## src/rtl/hazard_controller_if.sv

```systemverilog
// hazard_controller_if
// Bundles every pipeline-facing signal of the hazard controller.
//   master : the pipeline side, drives register numbers, write enables, load /
//            branch / redirect / syscall indications and syscall_done; receives
//            stalls, flushes, forwarding selects, syscall_go and busy.
//   slave  : the hazard controller itself (directions mirrored).
interface hazard_controller_if;
  logic [4:0] rs_d;
  logic [4:0] rt_d;
  logic [4:0] rs_e;
  logic [4:0] rt_e;
  logic [4:0] write_reg_e;
  logic [4:0] write_reg_m;
  logic [4:0] write_reg_w;
  logic       reg_write_e;
  logic       reg_write_m;
  logic       reg_write_w;
  logic       mem_to_reg_e;
  logic       mem_to_reg_m;
  logic       branch_d;
  logic       pc_src_d;
  logic       syscall_e;
  logic       syscall_done;
  logic       stall_f;
  logic       stall_d;
  logic       flush_d;
  logic       flush_e;
  logic [1:0] forward_a_e;
  logic [1:0] forward_b_e;
  logic       forward_a_d;
  logic       forward_b_d;
  logic       syscall_go;
  logic       busy;

  modport master (
    output rs_d, rt_d, rs_e, rt_e, write_reg_e, write_reg_m, write_reg_w,
           reg_write_e, reg_write_m, reg_write_w, mem_to_reg_e, mem_to_reg_m,
           branch_d, pc_src_d, syscall_e, syscall_done,
    input  stall_f, stall_d, flush_d, flush_e, forward_a_e, forward_b_e,
           forward_a_d, forward_b_d, syscall_go, busy
  );

  modport slave (
    input  rs_d, rt_d, rs_e, rt_e, write_reg_e, write_reg_m, write_reg_w,
           reg_write_e, reg_write_m, reg_write_w, mem_to_reg_e, mem_to_reg_m,
           branch_d, pc_src_d, syscall_e, syscall_done,
    output stall_f, stall_d, flush_d, flush_e, forward_a_e, forward_b_e,
           forward_a_d, forward_b_d, syscall_go, busy
  );
endinterface

```

## src/rtl/hazard_controller.sv

```systemverilog
// hazard_controller
// Stall / flush / forwarding decisions for the F, D and E stages of the
// five-stage pipeline, plus a RUN -> DRAIN -> SERVICE -> RESUME sequencer that
// drains the pipe on a syscall and hands over to the syscall service logic.
// Ports:
//   clk          clock, all state changes on its rising edge
//   rst          synchronous active-high reset
//   bus          hazard_controller_if.slave, all pipeline-facing signals
//   stall_count  (only with HAZARD_PERF_EN defined) saturating count of
//                cycles with stall_d high, cleared by rst
// Parameter DRAIN_CYCLES (1..7): cycles spent in DRAIN.
// Optional feature macro: HAZARD_PERF_EN.
module hazard_controller #(
  parameter int unsigned DRAIN_CYCLES = 2
) (
  input  logic               clk,
  input  logic               rst,
  hazard_controller_if.slave bus
`ifdef HAZARD_PERF_EN
  ,
  output logic [31:0]        stall_count
`endif
);

  localparam logic [1:0] ST_RUN     = 2'd0;
  localparam logic [1:0] ST_DRAIN   = 2'd1;
  localparam logic [1:0] ST_SERVICE = 2'd2;
  localparam logic [1:0] ST_RESUME  = 2'd3;
  localparam logic [2:0] DRAIN_LOAD = 3'(DRAIN_CYCLES - 32'd1);

  logic [1:0] state_q, state_d;
  logic [2:0] cnt_q, cnt_d;
  logic       first_q, first_d;
  logic       lwstall_s, brstall_s, hazard_s;

  // Register 0 is hard-wired, so it never counts as a dependency.
  function automatic logic reg_match(input logic [4:0] src, input logic [4:0] dst);
    return (src != 5'd0) && (src == dst);
  endfunction

  function automatic logic [1:0] fwd_sel_e(input logic [4:0] src, input logic rw_m,
                                           input logic [4:0] wr_m, input logic rw_w,
                                           input logic [4:0] wr_w);
    if (rw_m && reg_match(src, wr_m)) begin
      return 2'b10;
    end else if (rw_w && reg_match(src, wr_w)) begin
      return 2'b01;
    end else begin
      return 2'b00;
    end
  endfunction

  // Forwarding selects and raw hazard detection, independent of the sequencer state.
  always_comb begin
    bus.forward_a_e = fwd_sel_e(bus.rs_e, bus.reg_write_m, bus.write_reg_m,
                                bus.reg_write_w, bus.write_reg_w);
    bus.forward_b_e = fwd_sel_e(bus.rt_e, bus.reg_write_m, bus.write_reg_m,
                                bus.reg_write_w, bus.write_reg_w);
    bus.forward_a_d = bus.reg_write_m & reg_match(bus.rs_d, bus.write_reg_m);
    bus.forward_b_d = bus.reg_write_m & reg_match(bus.rt_d, bus.write_reg_m);
    lwstall_s = bus.mem_to_reg_e &
                (reg_match(bus.rs_d, bus.write_reg_e) | reg_match(bus.rt_d, bus.write_reg_e));
    // A compare-in-D branch cannot use an E result or a load still in M.
    brstall_s = bus.branch_d &
                ((bus.reg_write_e &
                  (reg_match(bus.rs_d, bus.write_reg_e) | reg_match(bus.rt_d, bus.write_reg_e))) |
                 (bus.mem_to_reg_m &
                  (reg_match(bus.rs_d, bus.write_reg_m) | reg_match(bus.rt_d, bus.write_reg_m))));
    hazard_s  = lwstall_s | brstall_s | bus.syscall_e;
  end

  // Sequencer state, drain counter and SERVICE entry flag.
  always_ff @(posedge clk) begin
    if (rst) begin
      state_q <= ST_RUN;
      cnt_q   <= 3'd0;
      first_q <= 1'b0;
    end else begin
      state_q <= state_d;
      cnt_q   <= cnt_d;
      first_q <= first_d;
    end
  end

  // Next-state logic of the syscall sequencer.
  always_comb begin
    state_d = state_q;
    cnt_d   = cnt_q;
    case (state_q)
      ST_RUN: begin
        if (bus.syscall_e) begin
          state_d = ST_DRAIN;
          cnt_d   = DRAIN_LOAD;
        end else begin
          state_d = ST_RUN;
        end
      end
      ST_DRAIN: begin
        if (cnt_q == 3'd0) begin
          state_d = ST_SERVICE;
        end else begin
          cnt_d = cnt_q - 3'd1;
        end
      end
      ST_SERVICE: begin
        if (bus.syscall_done) begin
          state_d = ST_RESUME;
        end else begin
          state_d = ST_SERVICE;
        end
      end
      ST_RESUME: state_d = ST_RUN;
      default:   state_d = ST_RUN;
    endcase
    // Flag is set only on the transition into SERVICE, so syscall_go fires once.
    first_d = (state_d == ST_SERVICE) && (state_q != ST_SERVICE);
  end

  // Per-state stall / flush / handshake outputs.
  always_comb begin
    bus.stall_f = 1'b0;
    bus.stall_d = 1'b0;
    bus.flush_d = 1'b0;
    bus.flush_e = 1'b0;
    case (state_q)
      ST_RUN: begin
        bus.stall_f = hazard_s;
        bus.stall_d = hazard_s;
        bus.flush_e = hazard_s;
        bus.flush_d = bus.pc_src_d & ~hazard_s;
      end
      ST_DRAIN, ST_SERVICE: begin
        bus.stall_f = 1'b1;
        bus.stall_d = 1'b1;
        bus.flush_e = 1'b1;
      end
      ST_RESUME: begin
        // D/E still holds the syscall-era bubble contents; clear them once.
        bus.flush_e = 1'b1;
        bus.flush_d = bus.pc_src_d;
      end
      default: begin
        bus.stall_f = 1'b0;
      end
    endcase
    // Gated by rst so a reset landing on the first SERVICE cycle emits no pulse.
    bus.syscall_go = (state_q == ST_SERVICE) & first_q & ~rst;
    bus.busy       = (state_q != ST_RUN);
  end

`ifdef HAZARD_PERF_EN
  logic [31:0] stall_count_q;

  // Saturating count of cycles in which decode is held.
  always_ff @(posedge clk) begin
    if (rst) begin
      stall_count_q <= 32'd0;
    end else if (bus.stall_d && (stall_count_q != 32'hFFFF_FFFF)) begin
      stall_count_q <= stall_count_q + 32'd1;
    end else begin
      stall_count_q <= stall_count_q;
    end
  end

  assign stall_count = stall_count_q;
`endif

endmodule

```

## src/flat_wrapper.sv

```systemverilog
// flat-port wrapper written by rule: the top's interface ports become plain ports
module hazard_controller_flat 
#(
  parameter int unsigned DRAIN_CYCLES = 2
)
  (clk, rst, bus_rs_d, bus_rt_d, bus_rs_e, bus_rt_e, bus_write_reg_e, bus_write_reg_m, bus_write_reg_w, bus_reg_write_e, bus_reg_write_m, bus_reg_write_w, bus_mem_to_reg_e, bus_mem_to_reg_m, bus_branch_d, bus_pc_src_d, bus_syscall_e, bus_syscall_done, bus_stall_f, bus_stall_d, bus_flush_d, bus_flush_e, bus_forward_a_e, bus_forward_b_e, bus_forward_a_d, bus_forward_b_d, bus_syscall_go, bus_busy);
  hazard_controller_if bus_i ();
  input  logic clk;
  input  logic rst;
  input wire logic [$bits(bus_i.rs_d)-1:0] bus_rs_d;
  input wire logic [$bits(bus_i.rt_d)-1:0] bus_rt_d;
  input wire logic [$bits(bus_i.rs_e)-1:0] bus_rs_e;
  input wire logic [$bits(bus_i.rt_e)-1:0] bus_rt_e;
  input wire logic [$bits(bus_i.write_reg_e)-1:0] bus_write_reg_e;
  input wire logic [$bits(bus_i.write_reg_m)-1:0] bus_write_reg_m;
  input wire logic [$bits(bus_i.write_reg_w)-1:0] bus_write_reg_w;
  input wire logic [$bits(bus_i.reg_write_e)-1:0] bus_reg_write_e;
  input wire logic [$bits(bus_i.reg_write_m)-1:0] bus_reg_write_m;
  input wire logic [$bits(bus_i.reg_write_w)-1:0] bus_reg_write_w;
  input wire logic [$bits(bus_i.mem_to_reg_e)-1:0] bus_mem_to_reg_e;
  input wire logic [$bits(bus_i.mem_to_reg_m)-1:0] bus_mem_to_reg_m;
  input wire logic [$bits(bus_i.branch_d)-1:0] bus_branch_d;
  input wire logic [$bits(bus_i.pc_src_d)-1:0] bus_pc_src_d;
  input wire logic [$bits(bus_i.syscall_e)-1:0] bus_syscall_e;
  input wire logic [$bits(bus_i.syscall_done)-1:0] bus_syscall_done;
  output wire logic [$bits(bus_i.stall_f)-1:0] bus_stall_f;
  output wire logic [$bits(bus_i.stall_d)-1:0] bus_stall_d;
  output wire logic [$bits(bus_i.flush_d)-1:0] bus_flush_d;
  output wire logic [$bits(bus_i.flush_e)-1:0] bus_flush_e;
  output wire logic [$bits(bus_i.forward_a_e)-1:0] bus_forward_a_e;
  output wire logic [$bits(bus_i.forward_b_e)-1:0] bus_forward_b_e;
  output wire logic [$bits(bus_i.forward_a_d)-1:0] bus_forward_a_d;
  output wire logic [$bits(bus_i.forward_b_d)-1:0] bus_forward_b_d;
  output wire logic [$bits(bus_i.syscall_go)-1:0] bus_syscall_go;
  output wire logic [$bits(bus_i.busy)-1:0] bus_busy;
  assign bus_i.rs_d = bus_rs_d;
  assign bus_i.rt_d = bus_rt_d;
  assign bus_i.rs_e = bus_rs_e;
  assign bus_i.rt_e = bus_rt_e;
  assign bus_i.write_reg_e = bus_write_reg_e;
  assign bus_i.write_reg_m = bus_write_reg_m;
  assign bus_i.write_reg_w = bus_write_reg_w;
  assign bus_i.reg_write_e = bus_reg_write_e;
  assign bus_i.reg_write_m = bus_reg_write_m;
  assign bus_i.reg_write_w = bus_reg_write_w;
  assign bus_i.mem_to_reg_e = bus_mem_to_reg_e;
  assign bus_i.mem_to_reg_m = bus_mem_to_reg_m;
  assign bus_i.branch_d = bus_branch_d;
  assign bus_i.pc_src_d = bus_pc_src_d;
  assign bus_i.syscall_e = bus_syscall_e;
  assign bus_i.syscall_done = bus_syscall_done;
  assign bus_stall_f = bus_i.stall_f;
  assign bus_stall_d = bus_i.stall_d;
  assign bus_flush_d = bus_i.flush_d;
  assign bus_flush_e = bus_i.flush_e;
  assign bus_forward_a_e = bus_i.forward_a_e;
  assign bus_forward_b_e = bus_i.forward_b_e;
  assign bus_forward_a_d = bus_i.forward_a_d;
  assign bus_forward_b_d = bus_i.forward_b_d;
  assign bus_syscall_go = bus_i.syscall_go;
  assign bus_busy = bus_i.busy;
  hazard_controller #(.DRAIN_CYCLES(DRAIN_CYCLES)) u_core (.clk(clk), .rst(rst), .bus(bus_i));
endmodule
```

## config.mk

```make
export PLATFORM = asap7
export DESIGN_NAME = hazard_controller_flat
export DESIGN_NICKNAME = d
export VERILOG_FILES = /design/src/rtl/hazard_controller_if.sv /design/src/rtl/hazard_controller.sv /design/src/flat_wrapper.sv
export SDC_FILE = /design/constraint.sdc
export NUM_CORES = 1
export LEC_CHECK = 0
export ABC_AREA = 1
export BUFFER_PORTS_ARGS = -buffer_cell BUFx2_ASAP7_75t_R
export CORE_MARGIN = 1
export CORE_UTILIZATION = 53
export CORNER = BC
export DETAILED_ROUTE_END_ITERATION = 6
export HOLD_SLACK_MARGIN = 5.0
export PLACE_DENSITY = 0.95
export SLEW_MARGIN = 40
export SYNTH_ARGS = -nofsm -noshare
export SYNTH_HDL_FRONTEND = slang
export SYNTH_SLANG_ARGS = --single-unit
```

## constraint.sdc

```tcl
# times in ps, capacitances in fF
create_clock -name clk -period 200 [get_ports clk]
set_input_delay 20 -clock clk [delete_from_list [all_inputs] [get_ports clk]]
set_output_delay 20 -clock clk [all_outputs]
set_load 2 [all_outputs]
```

# Word-level counts from Yosys, hierarchy flattened

Index checks and enable logic that the tools add are counted.
W data, S select, Z words.

Flip-flop bits (word level): 6
Output and inout port bits: 12
Logic and storage cells: 73

Eq/ne operators: 15
Bitwise gates (word level): 16
Reduce and logical (&&, ||, !) cells: 24
Add/subtract/negate cells: 1
Muxes and demuxes: 14

Operators with widths:

| operator              | number |
|---|---|
| $eq A5 B5 Y1          | 8 |
| $reduce_bool A5 Y1    | 4 |
| $logic_and A1 B1 Y1   | 13 |
| $and A1 B1 Y1         | 9 |
| $pmux W2 S4           | 1 |
| $eq A2 B2 Y1 const B  | 3 |
| $mux W2               | 3 |
| $mux W3               | 2 |
| $ne A2 B2 Y1 const B  | 3 |
| $pmux W1 S2           | 3 |
| $pmux W3 S2           | 1 |
| $or A1 B1 Y1          | 5 |
| $mux W1               | 4 |
| $reduce_bool A2 Y1    | 2 |
| $logic_not A3 Y1      | 1 |
| $reduce_and A3 Y1     | 1 |
| $reduce_or A3 Y1      | 1 |
| $sub A3 B1 Y3 const B | 1 |
| $eq A2 B1 Y1 const B  | 1 |
| $logic_not A2 Y1      | 1 |
| $not A1 Y1            | 2 |
| $reduce_or A2 Y1      | 1 |

# Longest topological paths before layout

Gate-level depths: netlist of run 1.

Depth in word-level cells: 11
Mapped depth: 9
Gate-level depth less buffers: 8

# Worst setup path before layout of run 1

No wires, ideal clock.

Path kind: input to output
Start: input port bus_write_reg_e[1]
End: output port bus_stall_f
Setup slack: 47.9 ps
Data required time: 180.0 ps
Arrival time: 132.1 ps
Stages: 8
Cells stage by stage: XNOR2x2 -> NAND3x1 -> NOR2x1 -> OAI21x1 -> INVx1 -> OAI21x1 -> NAND2x1 -> BUFx2

Cells in the longest elaborated chain, start to end: 9
Elaborated cells between the ends (all ways): 12
Those cells by class: eq/ne (2); mux (1); bitwise (7); reduce/logical (2)

Ends and longest elaborated chain:

| what                        | line                                             | text |
|---|---|---|
| start: declaration          | flat_wrapper.sv:14                               | `input wire logic [$bits(bus_i.write_reg_e)-1:0] bus_write_reg_e;` |
| $eq A5 B5 Y1                | hazard_controller.sv:38                          | `return (src != 5'd0) && (src == dst);` |
| $logic_and A1 B1 Y1         | hazard_controller.sv:38                          |  |
| $or A1 B1 Y1 *              | hazard_controller.sv:62, hazard_controller.sv:66 |  |
| $and A1 B1 Y1               | hazard_controller.sv:65                          | `((bus.reg_write_e &` |
| $or A1 B1 Y1                | hazard_controller.sv:66                          | `(reg_match(bus.rs_d, bus.write_reg_e) \| reg_match(bus.rt_d, bus.write_reg_e))) \|` |
| $and A1 B1 Y1               | hazard_controller.sv:64                          | `brstall_s = bus.branch_d &` |
| $or A1 B1 Y1 * (2 in a row) | hazard_controller.sv:69                          | `hazard_s = lwstall_s \| brstall_s \| bus.syscall_e;` |
| $pmux W1 S2 *               | -                                                |  |
| end: declaration            | flat_wrapper.sv:26                               | `output wire logic [$bits(bus_i.stall_f)-1:0] bus_stall_f;` |

Mark *: on every way between the ends. The rest lies on a longest branch, timed or not.

# Worst setup path in the final report of run 1

Start: register u_core.state_q[1]
End: output port bus_flush_d

Cells in the longest elaborated chain, start to end: 2
Elaborated cells between the ends (all ways): 3
Those cells by class: eq/ne (1); mux (1); reduce/logical (1)

Ends and longest elaborated chain:

| what                                             | line                     | text |
|---|---|---|
| start: declaration                               | hazard_controller.sv:31  | `logic [1:0] state_q, state_d;` |
| start signal: assignment                         | hazard_controller.sv:79  | `state_q <= state_d;` |
| $eq A2 B2 Y1 or $logic_not A2 Y1 (tied branches) | hazard_controller.sv:125 | `case (state_q)` |
| $pmux W1 S2 *                                    | hazard_controller.sv:125 |  |
| end: declaration                                 | flat_wrapper.sv:28       | `output wire logic [$bits(bus_i.flush_d)-1:0] bus_flush_d;` |

Marked as above.

==> reports/results.txt, run 1 <==
RSZ-0062 raised after global routing = false
Synthesized instance count = 140
Final hold violations = 0
Crit path time final = 190.2 ps
Htree depth = 1
Async S/R FF share, synth = 0
Peak Freq = 5258 MHz
Clock buffer depth = 2
Status = completed
Number of antenna-violating nets in the routed design = 0
DRT iter0 DRCs = 16
First-pass GRT wire length = 606 microns
Vias in the first global route = 1486
Pre-CTS setup slack = 21.11 ps
Largest net degree at the start of global routing = 6
CP Class = flop to output pin
Crit-path max FO = 5
Part of the Yosys area used for sequential elements = 0.1037
Total GRT Usage = 0.07964
CP endpoint kind = output pin
Reg2Reg Launch Point = u_core.state_q[1]$_SDFF_PP0_
Post_cts resized = 0
YS warnings = 1
Detailed Route WL = 368 microns
Mapped Area = 16.87 sq um
Pwr Density = 10920 nW/um^2
Peak supply drop = 6818 uV
CTS Sinks = 6
ANT cells = 0
Tot Pwr = 0.0002437 W
Commonest cells in the netlist = NOR2x1, INVx1, XOR2x2
Wire length per cell = 1.540 microns
Most area-hungry cell type in the Yosys netlist = XOR2x2
Hold path depth = 3
Tightest Hold Check Type = input port to flop
Clock Latency Late Sink = 26 ps
Max-Cap Viols = 0
Startpoint types = flop
Crit path from = u_core.state_q[1]$_SDFF_PP0_
Chip height = 7.641 microns
CTS tree = done
Worst endpoint data arrival time = 170 ps
Initial core utilization = 0.5616
Rows = 20
CP required = 180 ps
CORE AREA = 30.03 sq um
Via/cell ratio = 5.649
Final Slew Violations = 0
Launch point of the worst hold path = bus_syscall_done
Router iterations before antenna repair = 2
PortBufs = 57
Placed wire-length estimate = 350.2 microns
Final setup fails = 0
Cell with the most instances after synthesis = NOR2x1
Placer's final routability congestion estimate = 0.4984
Setup TNS = 0 ps
Seq cells post-synth = 6
Post-synth top area share = 0.1426
Period utilization = 0.9509
Worst rel slew slack = 0.8661
Synth area leaders = XOR2x2, XNOR2x2, NOR2x1
Nets = 247
Postcts setup bufs = 0
Final setup margin = 9.812 ps
Post-Syn Nets = 186
Avg Inst Size Synth = 0.1205 sq um
CTS Buf Count = 3
IO Pins = 58
Area grow syn2layout = 32.33%
Least-Margin Pin Slew = 42.84 ps
Total grt overflow = 0
Worst reg2reg path depth = 6
Post-CTS Hold Buffers = 1
Synth Flop Type = DFFHQNx1
Drc violations = 0
Distinct cells, synth = 26
Via count = 1350
Die width = 7.641 microns
Clk_skew = 1.202 ps
Die ar. = 58.38 sq um
CTS Root Cell = BUFx2
Clk pin slew, worst setup/hold paths = 9 ps
Share of cells above drive strength 1 = 0.5176
Leakage Power = 15.33 nW
per-stage QoR:
| stage | util | hold WS (ps) | std cells | instance area (sq um) |
|---|---|---|---|---|
| global route | 0.7432 | 9.938 | 239 | 22.32 |
| finish | 0.7432 | 10.33 | 239 | 22.32 |
| detailed placement | 0.7335 | 32.06 | 235 | 22.03 |
| CTS | 0.7432 | 10.55 | 239 | 22.32 |
| floorplan | - | 14.73 | 140 | 16.87 |
| global placement | 0.7335 | 31.64 | 235 | 22.03 |
worst paths after layout:
path | to | slack, ps
min | u_core.state_q[0]$_SDFF_PP0_ | 10
max | bus_flush_d | 10
min reg2reg | u_core.cnt_q[1]$_SDFFE_PP0P_ | 50
max reg2reg | u_core.cnt_q[1]$_SDFFE_PP0P_ | 50
routing by layer:
metal	global-route usage	routed length (microns)	up-vias
M4	0.03392	38	32
M5	0.04545	42	0
M3	0.1607	167	97
M2	0.1508	118	672
M7	0	0	-
M1	-	-	549
M6	0	0	0
layout make-up:
| type | count | area [sq um] |
|---|---|---|
| multi-input cells | 113 | 14.11 |
| fillers | 146 | 7.713 |
| repair buffers | 58 | 4.228 |
| flip-flops and latches | 6 | 1.750 |
| well taps | 40 | 1.166 |
| inverters | 19 | 0.8456 |
| clock buffers | 3 | 0.2187 |
cell families (layout without fill, tap and decap cells):
logic type             Yosys count  after routing  share of synthesized area
AO/OA/AOI/OAI                   13             13                    0.08729
XOR/XNOR                        38             38                     0.3699
buffers and inverters           21             80                    0.05964
flip-flops                       6              6                     0.1037
AND/OR/NAND/NOR                 62             62                     0.3794
registers in the layout, indices dropped and copies added (netlist names):
register and cells:
u_core.first_q 1, u_core.cnt_q 3, u_core.state_q 2
worst max-delay path, stage by stage, from the launching register on:
cell and delay (ps):
DFFHQNx1 52, NAND2x1 23, INVx1 17, NOR2x1 15, NAND2x1 10, AOI21x1 9
BUFx2 16
layout by cell type (no fill, tap or decap):
cell      netlist  routed
OAI21x1         3       3
NAND3x2         1       1
OA211x2         1       1
OA21x2          1       1
AO21x1          2       2
NAND2x2         1       1
OR3x2           1       1
NAND2x1        11      11
OR5x1           1       1
NOR2x1         23      23
XOR2x2         15      15
AND5x2          1       1
OA22x2          1       1
BUFx2           1      61
XNOR2x2        13      13
INVx2           1       1
XOR2x1          8       8
XNOR2x1         2       2
AND2x2          6       6
AOI21x1         5       5
DFFHQNx1        6       6
AND3x1          5       5
INVx1          18      18
NAND3x1         5       5
OR4x1           7       7
power breakdown:
group / switching [W] / internal [W] / leakage [nW] / total [W]
combinational: 0.0000722 / 0.0000818 / 14.2 / 0.000154
sequential: 0.00000324 / 0.0000512 / 0.978 / 0.0000544
clock: 0.0000154 / 0.0000199 / 0.130 / 0.0000353
No activity file was read; power rests on OpenSTA's default activity.
==> inputs of run 2 (changes only) <==
- CORE_ASPECT_RATIO: unset -> 1.75
==> run 2 against run 1 <==
Via count fell by 7.6%. Critical path type unchanged. Global-route usage fell by 0.25 points. Design area rose by 1.8%. First-iteration DRC count rose by 31%. Clock skew barely moved. Largest power group unchanged. Hold slack got worse by 0.27 ps. Cell count rose by 5.9%. Non-clock buffer count did not move. Clock-buffer cell count did not move. Highest routed layer unchanged. Sequential share of layout area fell by 0.14 points.
==> reports/results.txt, run 2 (synthesis results as in run 1) <==
Die ar. = 59.27 sq um (+1.5%)
Total grt overflow = 0 (unchanged)
Share of cells above drive strength 1 = 0.5176 (unchanged)
Final Slew Violations = 0 (unchanged)
Crit path from = u_core.state_q[1]$_SDFF_PP0_
Startpoint types = flop
Placed Instance Area = 22.44 sq um (+1.9%)
Largest net degree at the start of global routing = 6 (unchanged)
Clock Latency Late Sink = 27 ps (about the same)
Launch point of the worst hold path = bus_syscall_done
Drc violations = 0 (unchanged)
Post-CTS Hold Buffers = 1 (unchanged)
CP Class = flop to output pin
Number of antenna-violating nets in the routed design = 0 (unchanged)
CP endpoint kind = output pin
Detailed Route WL = 336 microns (-8.7%)
Leakage Power = 15.33 nW (unchanged)
First-pass GRT wire length = 573 microns (-5.4%)
CTS Sinks = 6 (unchanged)
Post_cts resized = 0 (unchanged)
Chip height = 9.462 microns (+24%)
Hold path depth = 3 (unchanged)
Setup TNS = 0 ps (unchanged)
Fillers = 146 (unchanged)
Status = completed
Period utilization = 0.9474 (-0.003553)
CP bufs+invs = 2 (unchanged)
PortBufs = 57 (unchanged)
Rows = 27 (+35%)
Die width = 6.264 microns (-18%)
Placer's final routability congestion estimate = 0.5134 (+3.0%)
Most frequent cells in the layout = BUFx2, NOR2x1, INVx1, XOR2x2, XNOR2x2
Biggest regs = u_core.cnt_q (3), u_core.state_q (2), u_core.first_q (1)
Crit-path max FO = 5 (unchanged)
Least-Margin Pin Slew = 44.22 ps (+1.379 ps)
Biggest register = u_core.cnt_q
RSZ-0062 raised after global routing = false
CTS tree = done
Final Instance Area = 22.73 sq um (+1.8%)
Final hold violations = 0 (unchanged)
Crit path largest cell delay = 52 ps (about the same)
Reg2Reg Launch Point = u_core.state_q[1]$_SDFF_PP0_
Via count = 1247 (-7.6%)
Max-Cap Viols = 0 (unchanged)
Tightest Hold Check Type = input port to flop
Commonest non-fill, non-tap cell in the layout = BUFx2
Peak Freq = 5278 MHz (+0.38%)
CP required = 180 ps (about the same)
Clock buffer depth = 2 (unchanged)
IO Pins = 58 (unchanged)
Total GRT Usage = 0.07712 (-0.002526)
Placed wire-length estimate = 326.4 microns (-6.8%)
Area grow syn2layout = 34.75%
Worst rel slew slack = 0.8618 (-0.004308)
Crit path time final = 189.5 ps (-0.7107 ps)
Worst reg2reg path depth = 6 (unchanged)
CTS Buf Count = 3 (unchanged)
R2r endpoint = u_core.cnt_q[1]$_SDFFE_PP0P_
Worst endpoint data arrival time = 169 ps (about the same)
Final setup fails = 0 (unchanged)
Postcts setup bufs = 0 (unchanged)
CORE AREA = 30.71 sq um (+2.2%)
Router iterations before antenna repair = 4 (+2)
Setup slack, reg-to-reg = 50 ps (about the same)
Nets = 247 (unchanged)
Via/cell ratio = 4.929 (-13%)
Critical path's top delay family = flip-flops
WL M2 = 87 microns (-26%)
CTS Root Cell = BUFx2
ANT cells = 0 (unchanged)
Wire length per cell = 1.328 microns (-14%)
Tot Pwr = 0.0002433 W (-0.14%)
Most common cell on crit path = NAND2x1
Htree depth = 1 (unchanged)
Worst Hold Path EP = u_core.state_q[0]$_SDFF_PP0_
Crit path cell chain = NAND2x1, INVx1, NOR2x1, NAND2x1, AOI21x1, BUFx2
DRT iter0 DRCs = 21 (+5)
Peak supply drop = 3298 uV (-52%)
Clk pin slew, worst setup/hold paths = 10 ps (about the same)
Final hold slack = 10.06 ps (-0.2744 ps)
Critical path's slowest cell = DFFHQNx1
Vias in the first global route = 1415 (-4.8%)
M3 routed WL = 180 microns (+7.8%)
Largest register FFs = 3 (unchanged)
Initial core utilization = 0.5494 (-0.01226)
Pwr Density = 10710 nW/um^2 (-1.9%)
Clk_skew = 1.223 ps (+0.02117 ps)
Routed M4 length = 48 microns (+26%)
[run 2: cell counts in the layout (fill, tap and decap cells not counted)]
Identical to the previous run, type by type.
[run 2: tightest hold or removal path, delay by kind of cell]
family,cells,cell delay (ps)
AND/OR/NAND/NOR,1,9
buffers and inverters,1,11
AO/OA/AOI/OAI,1,8
[run 2: cell type report]
class	instances	area, sq um	area share
Clock buffer	3	0.2187	0.009622
Sequential cell	6	1.750	0.07697
Tap cell	54	1.575	0.06928
Multi-Input combinational cell	113	14.11	0.6209
Timing Repair Buffer	58	4.228	0.1860
Inverter	19	0.8456	0.03720
[run 2: worst max path at each step]
stage                  end  slack (ps)  depth (start not counted)
2_1_floorplan  bus_stall_f          48                          8
3_3_place_gp   bus_flush_e          24                          9
3_5_place_dp   bus_flush_e          22                          9
4_1_cts        bus_flush_d          10                          6
5_1_grt        bus_flush_d           3                          6
6_report       bus_flush_d          11                          6
[run 2: report_power, final]
part           switching (W)   total, W  internal [W]  leakage, nW
clock              0.0000165  0.0000364     0.0000199        0.130
sequential        0.00000325  0.0000543     0.0000511        0.978
combinational      0.0000709   0.000153     0.0000818         14.2
[run 2: routing by layer]
layer  GRT usage  share of wire
M2        0.1232           0.26
M5       0.02473          0.057
M7             0              0
M4       0.03902           0.14
M6             0              0
M3        0.1810           0.54
[run 2: per-stage QoR]
stage                     std cells  setup WS (ps)    util
after global placement          249          23.95  0.7308
after CTS                       253          10.28  0.7403
after floorplan                 140          47.92       -
after global routing            253          2.942  0.7403
final                           253          10.52  0.7403
after detailed placement        249          21.99  0.7308
